File: src/rtl/fp_addsub_special_pipe.sv
// rtl/fp_addsub_special_pipe.sv - two-stage IEEE-754 add/sub special-operand resolver
// Stage 1 classifies both operands; stage 2 applies the NaN/Inf/zero priority rules.
module fp_addsub_special_pipe #(
  parameter int EXP_W = 5,
  parameter int MAN_W = 10
) (
  input  logic                     clk,
  input  logic                     rst,
  input  logic                     in_valid,
  output logic                     in_ready,
  input  logic [EXP_W+MAN_W:0]     in_a,
  input  logic [EXP_W+MAN_W:0]     in_b,
  input  logic                     in_sub,
  output logic                     out_valid,
  input  logic                     out_ready,
  output logic [EXP_W+MAN_W:0]     out_q,
  output logic                     out_exc,
  output logic                     flag_nv,
  input  logic                     flag_clr
);

  localparam int W = 1 + EXP_W + MAN_W;

  logic [EXP_W-1:0] exp_a, exp_b;
  logic [MAN_W-1:0] man_a, man_b;
  logic             c_a_zero, c_a_inf, c_a_qnan, c_a_snan;
  logic             c_b_zero, c_b_inf, c_b_qnan, c_b_snan;

  logic             s1_v, s1_eb;
  logic [W-1:0]     s1_a, s1_b;
  logic             s1_a_zero, s1_a_inf, s1_a_qnan, s1_a_snan;
  logic             s1_b_zero, s1_b_inf, s1_b_qnan, s1_b_snan;

  logic             s2_v, s2_exc, s2_nv;
  logic [W-1:0]     s2_q;

  logic             s1_adv;
  logic [W-1:0]     r_q;
  logic             r_exc, r_nv;
  logic             a_nan, b_nan;

  assign s1_adv   = !s2_v || out_ready;
  assign in_ready = !s1_v || s1_adv;

  assign out_valid = s2_v;
  assign out_q     = s2_q;
  assign out_exc   = s2_exc;

  assign exp_a = in_a[W-2 -: EXP_W];
  assign exp_b = in_b[W-2 -: EXP_W];
  assign man_a = in_a[MAN_W-1:0];
  assign man_b = in_b[MAN_W-1:0];

  // Quiet vs signalling NaN is decided by the top stored mantissa bit.
  assign c_a_zero = (exp_a == '0) && (man_a == '0);
  assign c_a_inf  = (&exp_a) && (man_a == '0);
  assign c_a_qnan = (&exp_a) && man_a[MAN_W-1];
  assign c_a_snan = (&exp_a) && !man_a[MAN_W-1] && (man_a != '0);
  assign c_b_zero = (exp_b == '0) && (man_b == '0);
  assign c_b_inf  = (&exp_b) && (man_b == '0);
  assign c_b_qnan = (&exp_b) && man_b[MAN_W-1];
  assign c_b_snan = (&exp_b) && !man_b[MAN_W-1] && (man_b != '0);

  assign a_nan = s1_a_qnan || s1_a_snan;
  assign b_nan = s1_b_qnan || s1_b_snan;

  always_comb begin
    r_q   = '0;
    r_exc = 1'b1;
    r_nv  = 1'b0;
    if (a_nan || b_nan) begin
      r_q            = a_nan ? s1_a : s1_b;
      r_q[MAN_W-1]   = 1'b1;
      r_nv           = s1_a_snan || s1_b_snan;
    end else if (s1_a_inf && s1_b_inf && (s1_a[W-1] != s1_eb)) begin
      r_q  = {1'b0, {EXP_W{1'b1}}, 1'b1, {(MAN_W-1){1'b0}}};
      r_nv = 1'b1;
    end else if (s1_a_inf) begin
      r_q = {s1_a[W-1], {EXP_W{1'b1}}, {MAN_W{1'b0}}};
    end else if (s1_b_inf) begin
      r_q = {s1_eb, {EXP_W{1'b1}}, {MAN_W{1'b0}}};
    end else if (s1_a_zero && s1_b_zero) begin
      // Exact zero sum under round-to-nearest is -0 only when both addends are -0.
      r_q = {s1_a[W-1] & s1_eb, {(W-1){1'b0}}};
    end else if (s1_a_zero) begin
      r_q = {s1_eb, s1_b[W-2:0]};
    end else if (s1_b_zero) begin
      r_q = s1_a;
    end else begin
      r_exc = 1'b0;
    end
  end

  always_ff @(posedge clk or posedge rst) begin
    if (rst) begin
      s1_v      <= 1'b0;
      s1_eb     <= 1'b0;
      s1_a      <= '0;
      s1_b      <= '0;
      s1_a_zero <= 1'b0;
      s1_a_inf  <= 1'b0;
      s1_a_qnan <= 1'b0;
      s1_a_snan <= 1'b0;
      s1_b_zero <= 1'b0;
      s1_b_inf  <= 1'b0;
      s1_b_qnan <= 1'b0;
      s1_b_snan <= 1'b0;
      s2_v      <= 1'b0;
      s2_q      <= '0;
      s2_exc    <= 1'b0;
      s2_nv     <= 1'b0;
      flag_nv   <= 1'b0;
    end else begin
      if (in_ready) begin
        s1_v <= in_valid;
        if (in_valid) begin
          s1_a      <= in_a;
          s1_b      <= in_b;
          s1_eb     <= in_b[W-1] ^ in_sub;
          s1_a_zero <= c_a_zero;
          s1_a_inf  <= c_a_inf;
          s1_a_qnan <= c_a_qnan;
          s1_a_snan <= c_a_snan;
          s1_b_zero <= c_b_zero;
          s1_b_inf  <= c_b_inf;
          s1_b_qnan <= c_b_qnan;
          s1_b_snan <= c_b_snan;
        end
      end
      if (s1_adv) begin
        s2_v <= s1_v;
        if (s1_v) begin
          s2_q   <= r_q;
          s2_exc <= r_exc;
          s2_nv  <= r_nv;
        end
      end
      // A set on the same cycle as a clear takes priority.
      if (s2_v && out_ready && s2_nv) begin
        flag_nv <= 1'b1;
      end else if (flag_clr) begin
        flag_nv <= 1'b0;
      end
    end
  end

endmodule

File: config.mk
export PLATFORM = ihp-sg13g2
export DESIGN_NAME = fp_addsub_special_pipe
export DESIGN_NICKNAME = d
export VERILOG_FILES = /design/src/rtl/fp_addsub_special_pipe.sv
export SDC_FILE = /design/constraint.sdc
export NUM_CORES = 1
export LEC_CHECK = 0
export BUFFER_PORTS_ARGS = -buffer_cell sg13g2_buf_2
export CAP_MARGIN = 10
export CORE_ASPECT_RATIO = 1.4
export CORE_MARGIN = 17
export CORE_UTILIZATION = 50
export DETAILED_ROUTE_END_ITERATION = 7
export HOLD_SLACK_MARGIN = 0.05
export PLACE_DENSITY = 0.84
export SYNTH_ARGS = -nofsm -noshare
export SYNTH_HDL_FRONTEND = slang
export SYNTH_SLANG_ARGS = --single-unit
File: constraint.sdc
create_clock -name clk -period 4.15 [get_ports clk]
set_clock_uncertainty 0.2 [all_clocks]
set_input_delay 0.415 -clock clk [delete_from_list [all_inputs] [get_ports clk]]
set_output_delay 0.415 -clock clk [all_outputs]
set_load 0.02 [all_outputs]
* Word level (Yosys, flattened, before mapping) *
Index checks and enable logic that the tools add are counted.

storage, ports and cells
  output and inout port bits = 20
  register bits after elaboration = 62
  input port bits = 38
  logic and storage cells = 75

operators by class
  multiplexer cells = 19
  reductions and logical operators = 36
  bitwise operators = 2
  equal/unequal tests = 1

operator list
  cell                number
  $mux 16             8
  $logic_not 10->1    2
  $reduce_bool 10->1  2
  $logic_and 1x1->1   15
  $mux 1              11
  $logic_not 5->1     2
  $reduce_and 5->1    2
  $logic_or 1x1->1    6
  $logic_not 1->1     4
  $reduce_and 2->1    2
  $reduce_bool 2->1   1
  $and 1x1->1         1
  $ne 1x1->1          1
  $xor 1x1->1         1

* Logic depth before layout (Yosys ltp) *
Gate-level depths: netlist of run 1.

  depth in word-level cells = 7
  gate-level depth with buffers = 6
  mapped depth without buffers = 5

* Worst setup path before layout of run 1 *
Ideal clock, no wire load.

  kind = input -> register
  start point = input out_ready
  end point = register s1_a[15]
  stages = 5
  slack = 2703 ps
  library setup time = 122 ps
  path buffers = 2
  data arrival time = 1125 ps
  data required time = 3828 ps
  path through = nand3b_1 -> nand2_2 -> buf_8 -> buf_16 -> mux2_1

between the ends
  word-level cells in the longest chain between the ends = 3

ends and longest elaborated chain
  element                     line  source
  from (decl)                 15    input logic out_ready,
  $logic_or 1x1->1            42    assign s1_adv = !s2_v || out_ready;
  $logic_or 1x1->1            43    assign in_ready = !s1_v || s1_adv;
  $reduce_and 2->1 (no line)  -
  to (signal assigned)        117   s1_a <= in_a;
  to (decl)                   30    logic [W-1:0] s1_a, s1_b;

Every way passes these cells.
A chain may end at the register's enable or synchronous reset.

* Worst setup path in the final report of run 1 *
  start point = register s2_v (netlist: out_valid)
  end point = register s1_b[1]

between the ends
  word-level cells in the longest chain between the ends = 4

ends and longest elaborated chain
  element                     line  source
  from (decl)                 34    logic s2_v, s2_exc, s2_nv;
  from (signal assigned)      131   s2_v <= s1_v;
  $logic_not 1->1             42
  $logic_or 1x1->1            42
  $logic_or 1x1->1            43
  $reduce_and 2->1 (no line)  -
  to (signal assigned)        118   s1_b <= in_b;
  to (decl)                   30

Every way passes these cells.

==> metrics.yaml, run 1 <==
outcome:
  outcome: "finished with violations"
  violations: "max-fanout violations"
timing:
  whs_ps: 70.8
  fmax_ghz: 0.576
  slew_headroom_pct: 90.2
  finalHoldViolations: 0
  rsz0062_at_grt: "no"
  fin_crit_ps: 1740
  drv_fanout: 1
  setup_tns_ps: 0
  finalMaxSlewViolations: 0
  setup_slack_ps: 2410
  period_share_pct: 41.8
  setup_viol: 0
  tightest_slew_ps: 246
clock_tree:
  cts_buffer_depth: 2
  cts_buffers: 17
  clkTransAtPathRegs_ps: 30
  cts-root-buf: "buf_4"
  cts_max_level: 4
  clk_latency_ps: 330
  cts_tree: "done"
  post-cts-setup-buffer-count: 0
  cts_sinks: 62
grt:
  grt_pass1_vias: 2133
  grtUsageTotal_pct: 7.41
  grt_start_max_net_pins: 17
  antenna_found_initial: 0
  grt_pass1_wl_um: 14600
  gr-total-overflow: 0
pwr:
  powerDensity_mw_per_mm2: 240
  swShare_pct: 16.5
  p_comb_share_pct: 7.7
  finalPower_mw: 1.47
  irDropWorstVdd_uv: 1050
  seqPwrFrac_pct: 61.4
  clkPwrFrac_pct: 30.9
  leakagePower_nw: 289
  p_int_mw: 1.23
  p_switching_mw: 0.242
yosys:
  netlist_area_sq_mm: 0.00521
  synthCells: 243
  synth_largest_area_cell: "dfrbpq_1"
  ys_types: 33
  avgSynthCellArea_sq_um: 21.5
  synth_warnings: 1
  ys_ff_latch: 62
  syn-num-nets: 281
  ys_seq_area_share_pct: 58.3
  synthFlopType: "dfrbpq_1"
  synth_area_leaders: "dfrbpq_1 58%, mux2_1 12%, nand2_1 4.2%, a22oi_1 3.7%, o21ai_1 2.8%"
  synth.top_cell.area_share_pct: 58.3
worst_setup_path:
  critPathMaxFanout: 8
  path_cells: "nand3b_1 > nand2_2 > buf_1 > buf_1 > buf_1 > mux2_1"
  cp_top_family: "buffers and inverters"
  crit_top_cell: "buf_1"
  cp_num_buf_inv: 3
  cp.required_ps: 4160
  startpoint_type: "flip-flop"
  critPathArrivalTime_ps: 1750
  slowest_stage: "buf_1"
  endpoint_kind: "flip-flop"
  slowest_delay_ps: 240
  critPathKind: "flip-flop to flip-flop"
finish:
  antennaDiodeCount: 0
  fin_nets: 372
  syn_to_final_growth_pct: 17.3
  drive_gt1_share_pct: 25.1
place:
  post-dp-hpwl_um: 7550
  pre_cts_slack_ps: 2130
  port_buffers: 57
  gp_congestion: 0.505
floorplanning:
  fp-row-count: 31
  nWellTaps: 0
  dieArea_sq_mm: 0.0186
  core_sq_mm: 0.0101
  num_io_pins: 58
  die_w_um: 120
  fp.dieH_um: 155
  initial_core_util_pct: 51.8
routing:
  dr_wl_metal4_um: 184
  drcViolationCount: 0
  wl_per_cell_um: 28.4
  route.layer.metal2.wl_um: 5790
  drt_wl_total_um: 9490
  antenna_left: 0
  drtIter0Drc: 116
  wl_metal3_um: 3510
  viasPerCell: 6.31
  drtPass1Iterations: 4
  dr_total_vias: 2108
hold_path:
  hold_class: "primary input to flip-flop"
flow_run:
  maxCapViolCount: 0
cell usage in the layout (no fill, tap or decap), types with 2 or more instances in the layout:
| master | count |
|---|---|
| nand4_1 | 3 |
| or4_1 | 2 |
| a22oi_1 | 18 |
| nand2_2 | 2 |
| dfrbpq_1 | 62 |
| buf_8 | 16 |
| a221oi_1 | 5 |
| nand3_1 | 6 |
| buf_1 | 20 |
| inv_1 | 13 |
| nand2b_1 | 4 |
| nor2_1 | 5 |
| nor3_1 | 2 |
| and4_1 | 2 |
| o21ai_1 | 16 |
| a21o_1 | 2 |
| nor2_2 | 2 |
| nor4_1 | 7 |
| a21oi_1 | 8 |
| dlygate4sd3_1 | 4 |
| nor3_2 | 2 |
| mux2_1 | 35 |
| nand2_1 | 30 |
| or2_1 | 2 |
| buf_2 | 57 |
layer usage:
| metal | vias to the layer above | part of all wire [%] | track usage, % |
|---|---|---|---|
| Metal2 | 957 | 61 | 20.7 |
| Metal4 | 0 | 1.9 | 0.149 |
| Metal5 | - | 0 | 0 |
| Metal3 | 34 | 37 | 9.98 |
| Metal1 | 1117 | - | - |
layout make-up:
cell class              count  area, sq um
clock buffers              17          392
clock inverters             2         10.9
fillers                   515         3960
flip-flops and latches     62         3040
repair buffers             81          728
inverters                  11         59.9
multi-input cells         161         1890
metrics by stage:
stage | instance area, sq um | utilization (%) | cells
after detailed placement | 5640 | 56.1 | 311
after global placement | 5640 | 56.1 | 311
after floorplan | 5210 | - | 243
final | 6110 | 60.7 | 334
after global routing | 6110 | 60.7 | 334
after CTS | 6080 | 60.4 | 332
logic make-up (layout without fill, tap and decap cells):
kind of cell    Yosys count  count (layout)  share of synthesized area [%]
buf+inv                  20             111                           5.57
xor+xnor                  2               2                          0.557
compound gates           50              50                           10.1
mux                      35              35                           12.2
simple gates             74              74                           13.3
flops                    62              62                           58.3
what timing repair did:
item                      4_1_cts  5_1_grt
resized for setup               0        0
hold endpoints to repair        2        2
hold buffers                    2        2
worst register-to-register path, stage by stage (launching register included):
cell and delay, ps:
dfrbpq_1 210, nand3b_1 230, nand2_2 140, buf_1 190, buf_1 210, buf_1 240
mux2_1 210
path summary, 6_finish.rpt:
kind | from | end | slack, ps | cells after the start
max | out_valid$_DFFE_PP0P_ | s1_b[1]$_DFFE_PP0P_ | 2410 | 6
min reg2reg | out_q[0]$_DFFE_PP0P_ | out_q[0]$_DFFE_PP0P_ | 80 | 2
max in group asynchronous | rst | s1_b[11]$_DFFE_PP0P_ | 2510 | 6
min | out_ready | flag_nv$_DFFE_PP0P_ | 70 | 3
min in group asynchronous | rst | s1_a[0]$_DFFE_PP0P_ | 240 | 2
max reg2reg | out_valid$_DFFE_PP0P_ | s1_b[1]$_DFFE_PP0P_ | 2410 | 6
synthesized netlist by cell type, types with 3 or more instances:
library cell   n
nand4_1        3
o21ai_1       16
buf_8          3
inv_1         11
a221oi_1       5
nor2_1         5
nand2_1       30
a21oi_1        8
dfrbpq_1      62
nand2b_1       4
mux2_1        35
nor4_1         7
nand3_1        6
a22oi_1       18
buf_16         3
power by group through the flow:
| stage | registers, mW | clock network, mW | logic, mW |
|---|---|---|---|
| final | 0.903 | 0.454 | 0.113 |
| after global placement | 0.909 | 0 | 0.107 |
| after detailed placement | 0.910 | 0 | 0.110 |
| after floorplan | 0.910 | 0 | 0.0763 |
| after CTS | 0.903 | 0.462 | 0.113 |
| after global routing | 0.908 | 0.489 | 0.124 |
Power figures use the tool's default switching activity.
==> inputs of run 2 (changes only) <==
- ABC_AREA: unset -> 1
- PLACE_DENSITY: 0.84 -> 0.83
- clock period: 4.15 -> 1.6 ns (I/O delays scaled with it)
==> metrics.yaml, run 2 <==
yosys:
  synth_top_cells_by_count: "86 x nand2_1, 62 x dfrbpq_1, 36 x inv_1"  # was 62 x dfrbpq_1, 35 x mux2_1, 30 x nand2_1
  synth.most_common_cell: "nand2_1"  # was dfrbpq_1
  synthFlopType: "dfrbpq_1"  # unchanged
  ys_ff_latch: 62  # unchanged
  synth_area_leaders: "dfrbpq_1 56%, nand2_1 11%, mux2_1 5.7%, o21ai_1 5.0%, a21oi_1 4.3%"  # was dfrbpq_1 58%, mux2_1 12%, nand2_1 4.2%, a22oi_1 3.7%, o21ai_1 2.8%
  synthCells: 331  # was 243
  netlist_area_sq_mm: 0.00543  # was 0.00521 sq mm
  avgSynthCellArea_sq_um: 16.4  # was 21.5 sq um
  ys_types: 21  # was 33
  synth_warnings: 1  # unchanged
  ys_seq_area_share_pct: 55.9  # was 58.3%
  synth_largest_area_cell: "dfrbpq_1"  # unchanged
  synth.top_cell.area_share_pct: 55.9  # was 58.3%
  syn-num-nets: 369  # was 281
place:
  port_buffers: 57  # unchanged
  pre_cts_slack_ps: 214  # was 2130 ps
  post-dp-hpwl_um: 7960  # was 7550 um
  dp.cells: 407  # was 311
  post_dp_cell_area_sq_mm: 0.00600  # was 0.00564 sq mm
  gp_congestion: 0.482  # was 0.505
clock_tree:
  cts_tree: "done"  # unchanged
  cts_max_level: 4  # unchanged
  cts_sinks: 62  # unchanged
  clk_latency_ps: 330  # about the same
  clkTransAtPathRegs_ps: 30  # about the same
  cts_buffer_depth: 2  # unchanged
  cts-root-buf: "buf_4"  # unchanged
  cts_buffers: 17  # unchanged
worst_setup_path:
  cp.required_ps: 1600  # was 4160 ps
  regToRegSetupSlack_ps: 120  # was 2410 ps
  endpoint_kind: "flip-flop"  # unchanged
  startpoint_type: "primary input"  # was flip-flop
  critPathKind: "primary input to flip-flop"  # was flip-flop to flip-flop
  reg2reg_depth: 6  # unchanged
  regToRegEndpoint: "s1_b[11]$_DFFE_PP0P_"  # was s1_b[1]$_DFFE_PP0P_
  timing.rr.start: "out_valid$_DFFE_PP0P_"  # unchanged
  critPathArrivalTime_ps: 1560  # was 1750 ps
  critPathMaxFanout: 7  # was 8
finish:
  fin_nets: 507  # was 372
  nFillCells: 478  # was 515
  antennaDiodeCount: 0  # unchanged
  regArea_sq_mm: 0.00304  # unchanged
  multi_input_area_sq_mm: 0.00203  # was 0.00189 sq mm
  syn_to_final_growth_pct: 30.7  # was 17.3%
  layout.cells.non_filler: 469  # was 334
  final_common_cell: "nand2_1"  # was dfrbpq_1
  stdcell_area_sq_mm: 0.00710  # was 0.00611 sq mm
  final_cell_mix: "86 x nand2_1, 62 x dfrbpq_1, 60 x buf_2"  # was 62 x dfrbpq_1, 57 x buf_2, 35 x mux2_1
  drive_gt1_share_pct: 19.6  # was 25.1%
  final_core_util_pct: 67.2  # was 60.7%
timing:
  finalHoldViolations: 0  # unchanged
  period_share_pct: 97.7
  fin_crit_ps: 1560
  finalMaxSlewViolations: 0  # unchanged
  setup_slack_ps: 36.6  # was 2410 ps
  rsz0062_at_grt: "no"  # unchanged
  setup_viol: 0  # unchanged
  fmax_ghz: 0.640
  tightest_slew_ps: 235  # was 246 ps
  slew_headroom_pct: 90.6  # was 90.2%
  drv_fanout: 1  # unchanged
  setup_tns_ps: 0  # unchanged
  whs_ps: 89.9  # was 70.8 ps
floorplanning:
  nWellTaps: 0  # unchanged
  fp-row-count: 32  # was 31
  initial_core_util_pct: 51.4  # was 51.8%
  die_w_um: 122  # was 120 um
  num_io_pins: 58  # unchanged
  dieArea_sq_mm: 0.0192  # was 0.0186 sq mm
  fp.dieH_um: 157  # was 155 um
  core_sq_mm: 0.0106  # was 0.0101 sq mm
routing:
  wl_metal3_um: 4460  # was 3510 um
  drcViolationCount: 0  # unchanged
  antenna_left: 0  # unchanged
  drtPass1Iterations: 5  # was 4
  drtIter0Drc: 257  # was 116
  route.layer.metal2.wl_um: 6960  # was 5790 um
  highest_layer: "Metal4"  # unchanged
  dr_total_vias: 2934  # was 2108
  viasPerCell: 6.26  # was 6.31
  dr_wl_metal4_um: 1110  # was 184 um
  drt_wl_total_um: 12500  # was 9490 um
  wl_per_cell_um: 26.7  # was 28.4 um
flow_run:
  maxCapViolCount: 0  # unchanged
grt:
  grt_start_max_net_pins: 17  # unchanged
  antenna_found_initial: 0  # unchanged
  grt_pass1_wl_um: 18200  # was 14600 um
  grt_pass1_vias: 2668  # was 2133
  gr-total-overflow: 0  # unchanged
  grtUsageTotal_pct: 8.81  # was 7.41%
outcome:
  outcome: "finished with violations"  # unchanged
  violations: "max-fanout violations"  # unchanged
pwr:
  powerDensity_mw_per_mm2: 594  # was 240 mW/mm^2
  irDropWorstVdd_uv: 6750  # was 1050 uV
  leakagePower_nw: 277  # was 289 nW
  finalPower_mw: 4.21  # was 1.47 mW
hold_path:
  hold_start: "out_q[13]$_DFFE_PP0P_"  # was out_ready
  hold_depth: 2  # was 3
  hold_class: "flip-flop to flip-flop"  # was primary input to flip-flop
  holdPathEnd: "out_q[13]$_DFFE_PP0P_"  # was flag_nv$_DFFE_PP0P_
==> run 2: cell types whose count changed after synthesis, moves of 5 or more <==
cell	change
nand2_1	+56
inv_1	+25
a21oi_1	+18
mux2_1	-18
nor2_1	+18
a22oi_1	-16
o21ai_1	+14
nand2_2	+6
nand3_1	+6
a221oi_1	-5
buf_4	+5
==> run 2: repair_timing <==
| item | in CTS | in global routing |
|---|---|---|
| setup buffers | 0 | 2 |
| hold endpoints to repair | 56 | 0 |
| setup endpoints to repair | 0 | 3 |
| hold buffers | 41 | 0 |
| gates resized for setup | 0 | 2 |
==> run 2: kinds of logic (layout without fill, tap and decap cells) <==
group                     after synthesis  after routing  share of synthesized area, %
AOI/OAI and AO/OA                      58             58                          9.76
DFF                                    62             62                          55.9
muxes                                  17             17                          5.68
and+or+nand+nor                       147            147                          21.8
buffers and inverters                  46            184                          6.58
xor gates and xnor gates                1              1                         0.267
==> run 2: how the worst max path moves through the flow <==
| stage | to | start | cells after the start | slack [ps] |
|---|---|---|---|---|
| 3_3_place_gp | s1_b[4]$_DFFE_PP0P_ | out_ready | 7 | 250 |
| 4_1_cts | s1_b[11]$_DFFE_PP0P_ | out_ready | 9 | 110 |
| 3_5_place_dp | s1_b[15]$_DFFE_PP0P_ | out_ready | 7 | 210 |
| 5_1_grt | s1_b[11]$_DFFE_PP0P_ | out_ready | 9 | 0.6 |
| 6_report | s1_b[11]$_DFFE_PP0P_ | out_ready | 9 | 40 |
| 2_1_floorplan | s1_b[12]$_DFFE_PP0P_ | out_valid$_DFFE_PP0P_ | 5 | 330 |
==> run 2: layout make-up <==
type / instances / area share, %
Inverter: 36 / 2.79
Multi-Input combinational cell: 223 / 28.7
Clock buffer: 17 / 5.52
Clock inverter: 2 / 0.153
Sequential cell: 62 / 42.8
Timing Repair Buffer: 129 / 20.1
==> run 2: report_power, final <==
group	total [mW]	switching [mW]	internal [mW]
registers	2.46	0.0934	2.36
clock network	1.21	0.450	0.755
logic	0.551	0.293	0.258
total	4.21	0.836	3.38
==> run 2: critical path, stage by stage <==
cell and delay [ps]:
dlygate4sd3_1 360, buf_2 80, inv_1 40, nand3_1 120, nand2_1 120, buf_4 140
nor2_1 50, dlygate4sd3_1 390, a21oi_1 100
==> run 2: metal layers <==
layer,GRT usage (%),vias to the layer above
Metal1,-,1407
Metal2,24.9,1350
Metal3,11.2,177
Metal4,0.679,0
Metal5,0,-
==> inputs of run 3 (changes only) <==
- PLACE_DENSITY: 0.83 -> 0.86
- clock period: 1.6 -> 1.4 ns (I/O delays scaled with it)
==> metrics.yaml, run 3 (same netlist as run 2, synthesis figures left out) <==
outcome:
  outcome: "finished with violations"  # unchanged
  violations: "max-fanout violations"  # unchanged
place:
  gp_congestion: 0.475  # was 0.482
  port_buffers: 57  # unchanged
  post-dp-hpwl_um: 8040  # was 7960 um
timing:
  finalHoldViolations: 0  # unchanged
  finalMaxSlewViolations: 0  # unchanged
  setup_viol: 0  # unchanged
  fin_crit_ps: 1360
  period_share_pct: 97.4
  slew_headroom_pct: 91.0  # was 90.6%
  whs_ps: 88.9  # was 89.9 ps
  rsz0062_at_grt: "yes"  # was no
  drv_fanout: 1  # unchanged
  tightest_slew_ps: 226  # was 235 ps
  fmax_ghz: 0.734
clock_tree:
  cts_max_level: 4  # unchanged
  cts_sinks: 62  # unchanged
  clk_latency_ps: 330  # about the same
  post-cts-setup-buffer-count: 0  # unchanged
  cts_buffer_depth: 2  # unchanged
  cts-root-buf: "buf_4"  # unchanged
  cts_tree: "done"  # unchanged
  clkTransAtPathRegs_ps: 30  # about the same
  cts_buffers: 17  # unchanged
worst_setup_path:
  endpoint_kind: "flip-flop"  # unchanged
  startpoint_type: "primary input"  # unchanged
  cp.required_ps: 1400  # was 1600 ps
  critPathMaxFanout: 2  # was 7
  crit_top_cell: "dlygate4sd3_1"  # unchanged
  slowest_delay_ps: 400  # was 390 ps
  regToRegSetupSlack_ps: 90  # was 120 ps
  critical_path.startpoint: "in_a[11]"  # was out_ready
  slowest_stage: "dlygate4sd3_1"  # unchanged
  path_cells: "dlygate4sd3_1 > buf_2 > dlygate4sd3_1 > nor4_1 > nand3_1 > o21ai_1"  # was dlygate4sd3_1 > buf_2 > inv_1 > nand3_1 > nand2_1 > buf_4 > nor2_1 > dlygate4sd3_1 > a21oi_1
  regToRegEndpoint: "out_q[13]$_DFFE_PP0P_"  # was s1_b[11]$_DFFE_PP0P_
  reg2reg_depth: 7  # was 6
  timing.rr.start: "s1_a_inf$_DFFE_PP0P_"  # was out_valid$_DFFE_PP0P_
  critPathKind: "primary input to flip-flop"  # unchanged
  critPathArrivalTime_ps: 1360  # was 1560 ps
  cp-endpoint: "s1_a_zero$_DFFE_PP0P_"  # was s1_b[11]$_DFFE_PP0P_
grt:
  antenna_found_initial: 0  # unchanged
  grt_pass1_wl_um: 18700  # was 18200 um
  grtUsageTotal_pct: 9.01  # was 8.81%
  gr-total-overflow: 0  # unchanged
  grt_start_max_net_pins: 17  # unchanged
  grt_pass1_vias: 2828  # was 2668
floorplanning:
  fp-row-count: 32  # unchanged
  core_sq_mm: 0.0106  # unchanged
  num_io_pins: 58  # unchanged
  die_w_um: 122  # unchanged
  dieArea_sq_mm: 0.0192  # unchanged
  nWellTaps: 0  # unchanged
  initial_core_util_pct: 51.4  # unchanged
  fp.dieH_um: 157  # unchanged
routing:
  drtIter0Drc: 184  # was 257
  viasPerCell: 6.06  # was 6.26
  wl_per_cell_um: 25.9  # was 26.7 um
  drtPass1Iterations: 4  # was 5
  drt_wl_total_um: 12200  # was 12500 um
  antenna_left: 0  # unchanged
  dr_total_vias: 2843  # was 2934
  drcViolationCount: 0  # unchanged
flow_run:
  maxCapViolCount: 0  # unchanged
finish:
  final_core_util_pct: 67.8  # was 67.2%
  syn_to_final_growth_pct: 32.0  # was 30.7%
  antennaDiodeCount: 0  # unchanged
  final_cell_mix: "85 x nand2_1, 67 x buf_2, 62 x dfrbpq_1"  # was 86 x nand2_1, 62 x dfrbpq_1, 60 x buf_2
  drive_gt1_share_pct: 22.4  # was 19.6%
  fin_nets: 507  # unchanged
  final_common_cell: "nand2_1"  # unchanged
hold_path:
  hold_depth: 2  # unchanged
  hold_class: "flip-flop to flip-flop"  # unchanged
pwr:
  leakagePower_nw: 274  # was 277 nW
  powerDensity_mw_per_mm2: 671  # was 594 mW/mm^2
  irDropWorstVdd_uv: 5210  # was 6750 uV
run 3: area by class of cell:
class,count,area (sq um)
Fill cell,485,3400
Sequential cell,62,3040
Multi-Input combinational cell,223,2040
Timing Repair Buffer,129,1480
Clock buffer,17,392
Inverter,36,198
Clock inverter,2,10.9
run 3: how the worst min path moves through the flow:
| stage | start | endpoint |
|---|---|---|
| after detailed placement | out_exc$_DFFE_PP0P_ | out_exc$_DFFE_PP0P_ |
| after CTS | out_exc$_DFFE_PP0P_ | out_exc$_DFFE_PP0P_ |
| after global routing | out_q[12]$_DFFE_PP0P_ | out_q[12]$_DFFE_PP0P_ |
| after floorplan | flag_clr | flag_nv$_DFFE_PP0P_ |
| after global placement | out_q[14]$_DFFE_PP0P_ | out_q[14]$_DFFE_PP0P_ |
| final | out_exc$_DFFE_PP0P_ | out_exc$_DFFE_PP0P_ |
run 3: critical path: cells and delay by family:
kind | cells | cell delay, ps
AO/OA/AOI/OAI | 1 | 50
buffers and inverters | 3 | 870
AND/OR/NAND/NOR | 2 | 290
run 3: stage by stage:
stage / total power [mW] / setup WS [ps] / cell area [sq um] / instances / TNS [ps]
3_5_place_dp: 3.37 / 114 / 6100 / 410 / 0
4_1_cts: 4.78 / 21.4 / 7140 / 468 / 0
6_report: 4.81 / 37.1 / 7160 / 469 / 0
3_3_place_gp: 3.34 / 144 / 6100 / 410 / 0
5_1_grt: 4.97 / -1.60 / 7160 / 469 / -1.60
2_1_floorplan: 3.14 / 126 / 5430 / 331 / 0
run 3: timing repair:
action,in CTS,in global routing
resized for setup,0,2
endpoints found under the setup margin,0,13
hold endpoints to repair,50,3
hold buffers,39,2
run 3: metal layers:
| metal | routed length, um | share of wire, % | vias to the layer above | GRT usage (%) |
|---|---|---|---|---|
| Metal1 | - | - | 1407 | - |
| Metal4 | 974 | 8.0 | 4 | 0.824 |
| Metal5 | 23 | 0.19 | - | 0 |
| Metal3 | 4220 | 35 | 146 | 11.8 |
| Metal2 | 6950 | 57 | 1286 | 24.9 |
run 3: report_power, final:
| group | switching (mW) | total, mW | internal, mW |
|---|---|---|---|
| logic | 0.329 | 0.636 | 0.307 |
| clock network | 0.503 | 1.37 | 0.863 |
| registers | 0.106 | 2.81 | 2.70 |
| total | 0.938 | 4.81 | 3.87 |
